[config.mk]
export PLATFORM = asap7
export DESIGN_NAME = trng_collector
export DESIGN_NICKNAME = d
export VERILOG_FILES = /design/src/rtl/trng_collector.sv
export SDC_FILE = /design/constraint.sdc
export NUM_CORES = 1
export LEC_CHECK = 0
export BUFFER_PORTS_ARGS = -buffer_cell BUFx2_ASAP7_75t_R
export CORE_ASPECT_RATIO = 2
export CORE_MARGIN = 0.75
export CORE_UTILIZATION = 45
export CORNER = WC
export CTS_CLUSTER_SIZE = 16
export DETAILED_ROUTE_END_ITERATION = 12
export SLEW_MARGIN = 20
export SYNTH_ARGS = -nofsm -noshare
export SYNTH_HDL_FRONTEND = slang
export SYNTH_SLANG_ARGS = --single-unit
export TNS_END_PERCENT = 20
[constraint.sdc]
# times in ps, capacitances in fF
create_clock -name clk -period 860 [get_ports clk]
set_input_delay 43 -clock clk [delete_from_list [all_inputs] [get_ports clk]]
set_output_delay 43 -clock clk [all_outputs]
set_load 0.5 [all_outputs]
[src/rtl/trng_collector.sv]
// TRNG collector: synchronizes a raw entropy bit, von Neumann debiases it,
// packs bytes for a valid/ready consumer and monitors repetition health.
module trng_collector #(
  parameter int XCLK_DIV  = 8,
  parameter int REP_LIMIT = 32
) (
  input  logic       clk,
  input  logic       resetn,
  input  logic       raw_in,
  input  logic       enable,
  output logic [7:0] out_data,
  output logic       out_valid,
  input  logic       out_ready,
  output logic       health_fail,
  output logic       overflow
);

  localparam int DW = (XCLK_DIV > 1) ? $clog2(XCLK_DIV) : 1;

  typedef enum logic {
    FIRST,
    SECOND
  } vn_t;

  logic          sync1;
  logic          sync2;
  logic [DW-1:0] div;
  logic          strobe;

  vn_t           state;
  vn_t           state_nx;
  logic          first_bit;
  logic          first_nx;
  logic          emit;

  logic [7:0]    sr;
  logic [3:0]    cnt;
  logic          full_word;
  logic          load;

  logic [7:0]    run;
  logic          last_smp;

  assign strobe    = enable && (div == DW'(XCLK_DIV - 1));
  assign full_word = (cnt == 4'd8);
  assign load      = full_word && (!out_valid || out_ready)
                     && !health_fail;

  always_ff @(posedge clk) begin
    if (!resetn) begin
      sync1 <= 1'b0;
      sync2 <= 1'b0;
      div   <= '0;
    end else begin
      sync1 <= raw_in;
      sync2 <= sync1;
      if (!enable || strobe) div <= '0;
      else                   div <= div + 1'b1;
    end
  end

  always_comb begin
    state_nx = state;
    first_nx = first_bit;
    emit     = 1'b0;
    if (!enable) begin
      state_nx = FIRST;
    end else if (strobe) begin
      case (state)
        FIRST: begin
          first_nx = sync2;
          state_nx = SECOND;
        end
        SECOND: begin
          emit     = (first_bit != sync2);
          state_nx = FIRST;
        end
        default: state_nx = FIRST;
      endcase
    end
  end

  always_ff @(posedge clk) begin
    if (!resetn) begin
      state     <= FIRST;
      first_bit <= 1'b0;
    end else begin
      state     <= state_nx;
      first_bit <= first_nx;
    end
  end

  // A bit arriving during a word move starts the next word.
  always_ff @(posedge clk) begin
    if (!resetn) begin
      sr       <= '0;
      cnt      <= '0;
      out_data <= '0;
      out_valid <= 1'b0;
      overflow <= 1'b0;
    end else begin
      unique case (1'b1)
        load: begin
          out_data  <= sr;
          out_valid <= 1'b1;
          cnt       <= emit ? 4'd1 : 4'd0;
          if (emit) sr <= {sr[6:0], first_bit};
        end
        (emit && !full_word): begin
          sr  <= {sr[6:0], first_bit};
          cnt <= cnt + 4'd1;
        end
        default: ;
      endcase
      if (!load && out_valid && out_ready) out_valid <= 1'b0;
      if (emit && full_word && !load) overflow <= 1'b1;
    end
  end

  // run==0 means no sample seen since reset.
  always_ff @(posedge clk) begin
    if (!resetn) begin
      run         <= '0;
      last_smp    <= 1'b0;
      health_fail <= 1'b0;
    end else begin
      if (strobe) begin
        last_smp <= sync2;
        if (run != 8'd0 && sync2 == last_smp) begin
          if (run != 8'(REP_LIMIT)) run <= run + 8'd1;
        end else begin
          run <= 8'd1;
        end
      end
      if (run == 8'(REP_LIMIT)) health_fail <= 1'b1;
    end
  end

endmodule

# Word level (Yosys, flattened, before mapping)
# Cells that the tools add are included.
# Widths: inputs -> output; s select.
[totals]
regBits = 39
input_bits = 5
output_inout_bits = 11
wordCells = 60
[classes]
add_sub_neg = 3
eq_ne = 8
n_mux = 10
n_bitwise = 2
n_reduce_logical = 24
[op_table]
columns = ["op", "count"]
rows = [
  ["$mux 8", 3],
  ["$pmux 8 s2", 1],
  ["$logic_and 1x1->1", 9],
  ["$add 8x1->8 const B", 1],
  ["$eq 8x6->1 const B", 1],
  ["$ne 8x6->1 const B", 1],
  ["$pmux 4 s2", 1],
  ["$reduce_bool 8->1", 1],
  ["$reduce_and 2->1", 3],
  ["$logic_not 1->1", 5],
  ["$add 4x1->4 const B", 1],
  ["$eq 4x4->1 const B", 1],
  ["$mux 1", 4],
  ["$reduce_or 2->1", 2],
  ["$add 3x1->3 const B", 1],
  ["$eq 3x3->1 const B", 1],
  ["$reduce_and 3->1", 1],
  ["$logic_or 1x1->1", 2],
  ["$ne 2x1->1 const B", 1],
  ["$ne 2x2->1 const B", 1],
  ["$not 1->1", 2],
  ["$pmux 1 s2", 1],
  ["$reduce_bool 2->1", 1],
  ["$eq 1x1->1", 1],
  ["$ne 1x1->1", 1],
]

# Depth between registers and ports, before layout
# Gate-level depths: netlist of run 1.
[logic_depth]
word_depth = 8
mapped_depth = 7
ltp_nobuf = 4

# Worst setup path before layout of run 1
# No wires, ideal clock.
[synth_path]
path_kind = "reg-to-reg"
start = "register div[0]"
end = "register sr[0]"
setup_time_ps = 26.8
arrival_ps = 374.1
t_required_ps = 833.2
slack_ps = 459.0
path_stages_with_launch = 8
path_buffers = 3
synth_period_minus_slack_ps = 401.0
path_cell_list = "DFFHQNx1 -> OR2x2 -> OR5x1 -> BUFx6f -> BUFx12f -> NOR2x2 -> OA211x2 -> BUFx6f"
[synth_between]
elab_chain_cells = 7
elab_cells_between_ends = 9
cone_classes = "eq/ne: 2; mux: 3; reduce/logical: 4"
[synth_lines]
columns = ["element", "line", "source"]
rows = [
  ["start, declared", "27", "logic [DW-1:0] div;"],
  ["start signal, assigned", "58", "else div <= div + 1'b1;"],
  ["$eq 3x3->1 *", "44", "assign strobe = enable && (div == DW'(XCLK_DIV - 1));"],
  ["$logic_and 1x1->1 *", "44", ""],
  ["$mux 1 *", "68", "end else if (strobe) begin"],
  ["$mux 1 *", "66", "if (!enable) begin"],
  ["$logic_and 1x1->1", "109", "(emit && !full_word): begin"],
  ["$reduce_bool 2->1 (no source line)", "-", ""],
  ["$reduce_and 2->1 (no source line)", "-", ""],
  ["end signal, assigned", "107", "if (emit) sr <= {sr[6:0], first_bit};"],
  ["end signal, assigned", "110", "sr <= {sr[6:0], first_bit};"],
  ["end, declared", "36", "logic [7:0] sr;"],
]
# Every way passes the cells marked *; elsewhere a longest branch is shown, timed or not.
# A chain may end at the register's enable or synchronous reset.

# Final worst setup path of run 1
[layout_path]
start = "register div[0]"
end = "register sr[3]"
# Same word-level chain as after synthesis.

==> reports/results.ini, run 1 <==
[worst_setup_path]
rr_endpoint = sr[3]
critPathMaxFanout = 18
crit_required_ps = 936
crit_slowest_cell = OR5x1
path_class = flop to flop
cpPeakStageDelay_ps = 154
regToRegSetupSlack_ps = 422
critPathCaptureType = flop
crit_path_cell_trace = OR2x2 > OR5x1 > OR3x1 > OA211x2
startpoint = div[0]
critPathArrivalTime_ps = 514
r2r-start = div[0]
crit_family = simple AND/OR/NAND/NOR gates
critical_path.startpoint_type = flop
cp_num_buf_inv = 0
rr_worst_depth = 4

[clocking]
numCtsBuffers = 5
clockBufferDepth = 2
cts_htree_levels = 2
post-cts-setup-buffer-count = 0
cts_resized = 0
cts_root_buf = BUFx4
clkLatencyLatePin_ps = 81
path_clk_slew_ps = 35
ctsHoldBuffers = 2
cts_num_sinks = 39
cts_tree = built

[cells_and_area]
num-fill-cells = 354
layout_common_cells = DFFHQNx1 (39), INVx1 (33), OA211x2 (20), BUFx2 (18), OR3x1 (16)
diodes = 0
final_common_cell = DFFHQNx1
regArea_um2 = 11.37
drive_above_1_share_pct = 31.39
area_growth_pct = 4.747
multiInputGateArea_um2 = 13.47
final_nets = 228

[timing]
tightest_slew_ps = 233.5
final_hold_viol_count = 0
min_period_ps = 438.5
timing.setup.tns_ps = 0
slew_violations = 0
max_freq_mhz = 2281
post-route-period-util_pct = 50.99
skew_ps = 5.151
slew_headroom_pct = 27.02
setup_viol = 0
rsz0062_at_grt = no

[pwr]
power_density_nw_per_um2 = 2332
peakVddDrop_v = 0.001385
p_total_uw = 72.01
p_leak_nw = 403.8

[detailed_routing]
ant_nets = 0
first_pass_iters = 4
remaining_drc_errors = 0
routedWlPerCell_um = 1.365
viasPerCell = 5.980
dr.first_iter.drc_count = 65
num_vias = 1836
drt_wl_total_um = 419

[floorplan]
die_x_um = 7.223
die-area_um2 = 93.51
io_pins = 16
design.core.area_um2 = 64.30
initial_core_util_pct = 45.85
rows = 42
die_h_um = 12.95

[global_route]
grt_pass1_vias = 1637
track_usage_pct = 5.974
grt_pass1_wl_um = 701
overflow = 0
grt_max_degree = 36

[synth]
async_reset_ff_share_pct = 0
syn_inst = 229
postSynthAreaPerCell_um2 = 0.1287
synth_fp_nets = 234
netlist_area_um2 = 29.48
synth_seq_cells = 39
ys_seq_area_share_pct = 38.58
synth_cell_types = 32
ys.flop_type = DFFHQNx1
yosys_warnings = 1

[place]
port_buffers = 15
hpwlAfterDp_um = 279.6
gp_congestion = 0.4660

[hold_path]
hold_path_depth = 3
hold_path.class = primary input to flop
whs_endpoint = sync1
hp-start = raw_in

[run_status]
status = finished clean

[run]
max_cap_violations = 0

-- Yosys cell counts, types with 5 or more instances --
cell,count,share of area (%)
AND3x1,8,2.4
AO21x1,5,1.5
AO221x1,5,2.5
BUFx2,19,4.7
BUFx6f,10,4.9
DFFHQNx1,39,39
INVx1,33,4.9
NAND2x1,12,3.6
NOR2x1,11,3.3
OA211x2,20,7.9
OA21x2,7,2.4
OR2x2,5,1.5
OR3x1,16,4.7
-- power breakdown --
group          internal (mW)  switching [mW]
sequential            0.0423        0.000215
clock                 0.0137          0.0135
combinational       0.000768         0.00117
-- layer usage --
metal | GRT usage [%] | wire length [µm] | part of all wire [%] | vias to the layer above
M5 | 2.733 | 15 | 3.6 | 0
M6 | 0 | 0 | 0 | 0
M4 | 2.155 | 25 | 6.0 | 17
M1 | - | - | - | 752
M2 | 12.93 | 175 | 42 | 995
M7 | 0 | 0 | 0 | -
M3 | 11.49 | 203 | 48 | 72
-- cell type report --
| type | instances | area share [%] |
|---|---|---|
| Tap cell | 84 | 7.932 |
| Clock buffer | 7 | 2.691 |
| Multi-Input combinational cell | 126 | 43.63 |
| Sequential cell | 39 | 36.83 |
| Inverter | 33 | 4.674 |
| Timing Repair Buffer | 18 | 4.249 |
-- registers in the layout, indices dropped and copies added, names as in the netlist --
signal,cells
cnt,4
div,3
first_bit,1
health_fail,1
last_smp,1
out_data,8
out_valid,1
overflow,1
run,8
sr,8
state,1
sync1,1
sync2,1
-- worst max path at each step --
stage          endpoint  depth (start not counted)
6_report          sr[3]                          4
5_1_grt           sr[3]                          4
4_1_cts           sr[3]                          4
3_5_place_dp      sr[4]                          4
3_3_place_gp      sr[4]                          4
2_1_floorplan     sr[0]                          7
-- cells by family (layout without fill, tap and decap cells) --
| logic type | count (synthesis) | after routing | synth area share (%) |
|---|---|---|---|
| compound gates | 47 | 47 | 18.25 |
| xor+xnor | 6 | 6 | 3.314 |
| buf+inv | 64 | 58 | 15.73 |
| flops | 39 | 39 | 38.58 |
| simple gates | 73 | 73 | 24.13 |
-- through the flow --
step / util, % / area, µm² / setup slack [ps] / hold slack, ps / instances
2_1_floorplan: - / 29.48 / 459.0 / 45.86 / 229
3_3_place_gp: 46.39 / 29.83 / 430.7 / 72.59 / 297
3_5_place_dp: 46.39 / 29.83 / 428.4 / 72.88 / 297
4_1_cts: 47.91 / 30.81 / 423.8 / 2.063 / 306
5_1_grt: 48.03 / 30.88 / 411.7 / 11.16 / 307
6_report: 48.03 / 30.88 / 421.5 / 13.96 / 307
-- worst register-to-register path: cells and delay by family, from the launching register on --
| family | cells | stage delay (ps) |
|---|---|---|
| AO/OA/AOI/OAI | 1 | 55 |
| flip-flops | 1 | 103 |
| AND/OR/NAND/NOR | 3 | 276 |
Note: power is estimated with default switching activity, not from simulation.
==> run 2: changes to the inputs <==
--- a/config.mk
+++ b/config.mk
@@ -5,6 +5,7 @@
 export SDC_FILE = /design/constraint.sdc
 export NUM_CORES = 1
 export LEC_CHECK = 0
+export ABC_AREA = 1
 export BUFFER_PORTS_ARGS = -buffer_cell BUFx2_ASAP7_75t_R
 export CORE_ASPECT_RATIO = 2
 export CORE_MARGIN = 0.75
==> constraint.sdc (replaced) <==
# times in ps, capacitances in fF
create_clock -name clk -period 425 [get_ports clk]
set_input_delay 21.25 -clock clk [delete_from_list [all_inputs] [get_ports clk]]
set_output_delay 21.25 -clock clk [all_outputs]
set_load 0.5 [all_outputs]
==> run 2 against run 1 <==
  * Clock skew is 0.33 ps higher
  * Wire length increased by 7.2%
  * Setup slack got worse by 380 ps
  * Via count fell by 6.4%
  * First-iteration DRC count down 49%
  * Sequential cell count did not move
  * Worst hold slack got worse by 11 ps
  * Synthesized cell count increased by 2.2%
  * Clock power up 140%
  * Global-route usage is 0.82 points higher
  * Sequential share of layout area down 3.2 points
  * Sequential power up 100%
  * Critical endpoint is now sr[2]
  * Largest cell class unchanged
  * Highest routed layer unchanged
==> reports/results.ini, run 2 <==
[run_status]
status = finished clean

[synth]
synth.most_common_cell = INVx1
yosys_warnings = 1  ; unchanged
netlist.top_cell.by_area = DFFHQNx1
async_reset_ff_share_pct = 0  ; unchanged
ys.flop_type = DFFHQNx1
synth_top_area_share_pct = 39.18  ; +0.60 points
ys_seq_area_share_pct = 39.18  ; +0.60 points
synth_seq_cells = 39  ; unchanged
netlist_area_um2 = 29.03  ; -1.5%
synth.cells.most_frequent = INVx1 (43), DFFHQNx1 (39), NAND2x1 (31)
synth_cell_types = 23  ; -28%
synth_top_cells_by_area = DFFHQNx1 (39%), AOI21x1 (10%), NAND2x1 (9.3%)
synth_fp_nets = 239  ; +2.1%
syn_inst = 234  ; +2.2%
postSynthAreaPerCell_um2 = 0.1241  ; -3.6%

[timing]
setup_ws_ps = 39.53  ; -382.0 ps
final_hold_viol_count = 0  ; unchanged
tightest_slew_ps = 143.2  ; -90.32 ps
min_period_ps = 385.5  ; -53.03 ps
max_freq_mhz = 2594  ; +14%
setup_viol = 0  ; unchanged
slew_headroom_pct = 55.25  ; +28 points
slew_violations = 0  ; unchanged
skew_ps = 5.482  ; +0.3300 ps
rsz0062_at_grt = no
timing.setup.tns_ps = 0  ; unchanged
post-route-period-util_pct = 90.70  ; +40 points

[cells_and_area]
final_nets = 264  ; +16%
area_growth_pct = 16.47
utilization_pct = 53.87  ; +5.8 points
diodes = 0  ; unchanged
final_common_cell = INVx1
num-fill-cells = 369  ; +4.2%
final_cell_area_um2 = 33.81  ; +9.5%
reg.largest.list = out_data: 8 flops, run: 8 flops, sr: 8 flops
drive_above_1_share_pct = 27.69  ; -3.7 points
final_cell_count_no_fill = 342  ; +11%
layout_common_cells = INVx1 (43), DFFHQNx1 (39), NAND2x1 (31), AOI21x1 (26), NOR2x1 (23)

[detailed_routing]
dr.first_iter.drc_count = 33  ; -49%
ant_nets = 0  ; unchanged
routedWlPerCell_um = 1.313  ; -3.8%
remaining_drc_errors = 0  ; unchanged
viasPerCell = 5.023  ; -16%
num_vias = 1718  ; -6.4%
first_pass_iters = 2  ; -2
drt_wl_total_um = 449  ; +7.2%

[place]
hpwlAfterDp_um = 361.6  ; +29%
place_area_um2 = 32.50  ; +8.9%
port_buffers = 15  ; unchanged
placed_cells = 331  ; +11%
gp_congestion = 0.5111  ; +9.7%
dp_slack_ps = 43.46  ; -384.9 ps

[worst_setup_path]
crit_slowest_cell = DFFHQNx1
rr_worst_depth = 8  ; +4
r2r-start = cnt[0]
crit_path_cell_trace = NAND2x1 > NOR2x1 > BUFx2 > NAND2x1 > NAND2x2 > INVx5 > NAND2x1 > AOI21x1
critPathCaptureType = flop
critPathArrivalTime_ps = 445  ; -70 ps
path_class = flop to flop
rr_endpoint = sr[2]
cpPeakStageDelay_ps = 99  ; -55 ps
critical_path.startpoint_type = flop
path_common_cell = NAND2x1
critPathMaxFanout = 10  ; -8
crit_required_ps = 484  ; -452 ps
regToRegSetupSlack_ps = 40  ; -382 ps

[hold_path]
hp-start = enable
hold_path.class = primary input to flop
hold_path_depth = 3  ; unchanged
whs_endpoint = div[1]

[global_route]
track_usage_pct = 6.795  ; +0.82 points
overflow = 0  ; unchanged
grt_pass1_vias = 1749  ; +6.8%
grt_pass1_wl_um = 781  ; +11%
grt_max_degree = 14  ; -61%

[clocking]
cts_resized = 0  ; unchanged
cts_tree = built
clkLatencyLatePin_ps = 82  ; about the same
cts_htree_levels = 2  ; unchanged
numCtsBuffers = 5  ; unchanged
path_clk_slew_ps = 38  ; +3 ps
cts_num_sinks = 39  ; unchanged
cts_root_buf = BUFx4
clockBufferDepth = 2  ; unchanged
post-cts-setup-buffer-count = 0  ; unchanged
ctsHoldBuffers = 3  ; +1

[floorplan]
initial_core_util_pct = 46.25  ; +0.40 points
rows = 41  ; -2.4%
die_x_um = 7.179  ; -0.61%
io_pins = 16  ; unchanged
die_h_um = 12.86  ; -0.68%
die-area_um2 = 92.31  ; -1.3%
design.core.area_um2 = 62.77  ; -2.4%

[pwr]
power_density_nw_per_um2 = 4667  ; +100%
peakVddDrop_v = 0.005627  ; +310%
p_leak_nw = 424.4  ; +5.1%

[run]
max_cap_violations = 0  ; unchanged

==> run 2: cell types whose count changed after synthesis, sizes merged, moves of 6 or more <==
cell / delta
AND2: +6
AND3: -6
AOI21: +23
BUF: -27
INV: +12
NAND2: +20
NOR2: +13
OA21: +15
OA211: -20
OAI21: +10
OR3: -15
==> run 2: worst max-delay path, delay by kind of cell (launching register included) <==
kind	cells	cell delay, ps
simple gates	5	168
buf+inv	2	73
compound gates	1	18
flops	1	99
==> run 2: cell families (layout without fill, tap and decap cells) <==
| kind of cell | count (synthesis) | in the layout | synth area share, % |
|---|---|---|---|
| xor gates and xnor gates | 2 | 2 | 1.105 |
| AOI/OAI and AO/OA | 63 | 63 | 24.11 |
| DFF | 39 | 39 | 39.18 |
| buffers and inverters | 49 | 75 | 8.086 |
| and+or+nand+nor | 81 | 81 | 27.52 |
==> run 2: cell type report <==
cell class | instances | area [µm²] | share of cell area (%)
Inverter | 45 | 2.041 | 6.037
Clock buffer | 6 | 0.9477 | 2.803
Tap cell | 82 | 2.391 | 7.072
Clock inverter | 2 | 0.1458 | 0.4312
Sequential cell | 39 | 11.37 | 33.64
Timing Repair Buffer | 22 | 1.604 | 4.743
Multi-Input combinational cell | 146 | 15.31 | 45.28
==> run 2: where the power goes <==
group          leakage [nW]  internal [mW]  switching [mW]  total [mW]
Combinational           306        0.00193         0.00318     0.00541
Sequential             98.5         0.0854        0.000488      0.0860
Clock                  20.3         0.0366          0.0297      0.0664
==> run 2: metrics by stage <==
stage	hold WS, ps	total power [mW]
floorplan	30.88	0.09340
global placement	56.54	0.09468
detailed placement	57.26	0.09468
CTS	1.254	0.1596
global route	0.4158	0.1625
finish	3.041	0.1578
==> run 2: metal layers <==
metal / GRT usage (%) / wire, µm / vias to the layer above
M7: 0 / 0 / -
M6: 0 / 0 / 0
M5: 2.419 / 11 / 0
M4: 2.130 / 18 / 13
M3: 16.16 / 272 / 37
M2: 11.84 / 146 / 891
M1: - / - / 777
==> run 2: worst max-delay path by stage <==
stage,startpoint,to,cells after the start
after floorplan,div[0],run[1],6
after global placement,cnt[0],sr[2],8
after detailed placement,cnt[0],sr[2],8
after CTS,cnt[0],sr[2],8
after global routing,cnt[0],sr[3],8
final,cnt[0],sr[2],8
==> run 3: changes to the inputs <==
--- a/config.mk
+++ b/config.mk
@@ -5,7 +5,6 @@
 export SDC_FILE = /design/constraint.sdc
 export NUM_CORES = 1
 export LEC_CHECK = 0
-export ABC_AREA = 1
 export BUFFER_PORTS_ARGS = -buffer_cell BUFx2_ASAP7_75t_R
 export CORE_ASPECT_RATIO = 2
 export CORE_MARGIN = 0.75
==> run 3 against run 2 <==
  * Sequential power about the same
  * Sequential cell count did not move
  * Power decreased by 9.1%
  * Clock skew is 1.0 ps lower
  * Via count increased by 7.3%
  * Final cell count is 6.1% lower
  * Register-to-register slack got worse by 6 ps
  * Cell area is 5.6% lower
  * First-iteration DRC count increased by 48%
  * Clock power decreased by 21%
  * Combinational power decreased by 3.9%
  * Critical endpoint unchanged
  * Largest power group unchanged
  * Highest routed layer unchanged
==> reports/results.ini, run 3 (synthesis gave the netlist of run 1 again) <==
[place]
placed_cells = 305  ; -7.9%
hpwlAfterDp_um = 305.5  ; -16%
gp_congestion = 0.4684  ; -8.4%
port_buffers = 15  ; unchanged

[worst_setup_path]
crit_family = simple AND/OR/NAND/NOR gates
crit_slowest_cell = DFFHQNx1
critPathMaxFanout = 18  ; +8
crit_path_cell_trace = XNOR2x1 > OR5x1 > BUFx3 > OR3x1 > OA211x2
cp_num_buf_inv = 1  ; -1
critical_path.startpoint_type = flop
critPathArrivalTime_ps = 467  ; +22 ps
cpPeakStageDelay_ps = 108  ; +9 ps
crit_required_ps = 501  ; +17 ps
path_class = flop to flop
critPathCaptureType = flop

[timing]
timing.setup.tns_ps = 0  ; unchanged
holdWs_ps = 6.119  ; +3.078 ps
slew_violations = 0  ; unchanged
slew_headroom_pct = 50.88  ; -4.4 points
rsz0062_at_grt = no
skew_ps = 4.453  ; -1.028 ps
max_freq_mhz = 2558  ; -1.4%
post-route-period-util_pct = 91.99  ; +1.3 points
tightest_slew_ps = 157.2  ; +13.98 ps
final_hold_viol_count = 0  ; unchanged
setup_viol = 0  ; unchanged
min_period_ps = 391.0  ; +5.504 ps

[detailed_routing]
remaining_drc_errors = 0  ; unchanged
ant_nets = 0  ; unchanged
viasPerCell = 5.741  ; +14%
num_vias = 1843  ; +7.3%
dr.first_iter.drc_count = 49  ; +48%
drt_wl_total_um = 435  ; -3.1%
first_pass_iters = 4  ; +2
routedWlPerCell_um = 1.355  ; +3.2%

[cells_and_area]
regArea_um2 = 11.37  ; unchanged
area_growth_pct = 8.209
num-fill-cells = 375  ; +1.6%
final_common_cell = DFFHQNx1
final_nets = 241  ; -8.7%
utilization_pct = 49.61  ; -4.3 points
drive_above_1_share_pct = 35.44  ; +7.8 points
diodes = 0  ; unchanged
layout_common_cells = DFFHQNx1 (39), INVx1 (33), BUFx2 (30), OA211x2 (20), OR3x1 (16)
reg.largest.list = out_data: 8 flops, run: 8 flops, sr: 8 flops
final_cell_count_no_fill = 321  ; -6.1%
multiInputGateArea_um2 = 13.47  ; -12%

[floorplan]
initial_core_util_pct = 45.85  ; -0.40 points
io_pins = 16  ; unchanged
rows = 42  ; +2.4%
die_x_um = 7.223  ; +0.61%
design.core.area_um2 = 64.30  ; +2.4%
die-area_um2 = 93.51  ; +1.3%
die_h_um = 12.95  ; +0.68%

[run]
max_cap_violations = 0  ; unchanged

[hold_path]
hold_path.class = primary input to flop

[clocking]
numCtsBuffers = 5  ; unchanged
clkLatencyLatePin_ps = 80  ; about the same
clockBufferDepth = 2  ; unchanged
path_clk_slew_ps = 33  ; -5 ps
cts_tree = built
cts_root_buf = BUFx4
cts_htree_levels = 2  ; unchanged
post-cts-setup-buffer-count = 0  ; unchanged
cts_num_sinks = 39  ; unchanged

[global_route]
overflow = 0  ; unchanged
track_usage_pct = 6.306  ; -0.49 points
grt_pass1_wl_um = 743  ; -4.9%
grt_pass1_vias = 1767  ; +1.0%
grt_max_degree = 28  ; +14

[pwr]
p_leak_nw = 422.7  ; -0.40%
p_total_uw = 143.4  ; -9.1%
power_density_nw_per_um2 = 4495  ; -3.7%
peakVddDrop_v = 0.003044  ; -46%

[run_status]
status = finished clean

## run 3: cell types whose count changed in the layout (fill, tap and decap cells not counted), moves of 12 or more
cell / change
AOI21x1: -23
OA211x2: +20
OR3x1: +15
NOR2x1: -12
NAND2x1: -19
OA21x2: -15
## run 3: layout make-up
class / instances / area share, %
Inverter: 33 / 4.525
Multi-Input combinational cell: 126 / 42.23
Tap cell: 84 / 7.678
Timing Repair Buffer: 31 / 7.358
Sequential cell: 39 / 35.65
Clock buffer: 8 / 2.559
## run 3: worst reg2reg max path, stage delays in order (launching register included)
cell      delay [ps]
DFFHQNx1         108
XNOR2x1           44
OR5x1             75
BUFx3             55
OR3x1             53
OA211x2           53
## run 3: per-layer routing
metal  GRT usage [%]  share of wire [%]  wire length [µm]  vias to the layer above
M3             12.48                 50               217                       44
M6                 0                  0                 0                        0
M1                 -                  -                 -                      779
M2             13.56                 42               184                     1005
M7                 0                  0                 0                        -
M4             2.338                4.8                21                       15
M5             2.464                3.0                13                        0
## run 3: what timing repair did
action | in CTS | in global routing
resized for setup | 0 | 0
endpoints found under the hold margin | 9 | 0
hold buffers | 8 | 0
endpoints found under the setup margin | 0 | 0
## run 3: worst paths after layout
kind,start,cells after the start,slack (ps),endpoint
worst max-delay path,sync2,5,34,sr[2]
worst min register to register,sync1,1,73,sync2
worst min-delay path,out_ready,4,6,out_valid
worst max register to register,sync2,5,34,sr[2]
## run 3: through the flow
stage               setup slack, ps  area [µm²]
CTS                           31.87       31.90
global route                  21.22       31.90
floorplan                     24.04       29.48
detailed placement            36.97       30.50
global placement              43.99       30.50
finish                        34.03       31.90
## run 3: report_power, final
part	switching (mW)	total [mW]	internal (mW)	leakage (nW)
clock network	0.0272	0.0522	0.0251	13.0
logic	0.00269	0.00520	0.00219	311
registers	0.000334	0.0860	0.0855	98.5
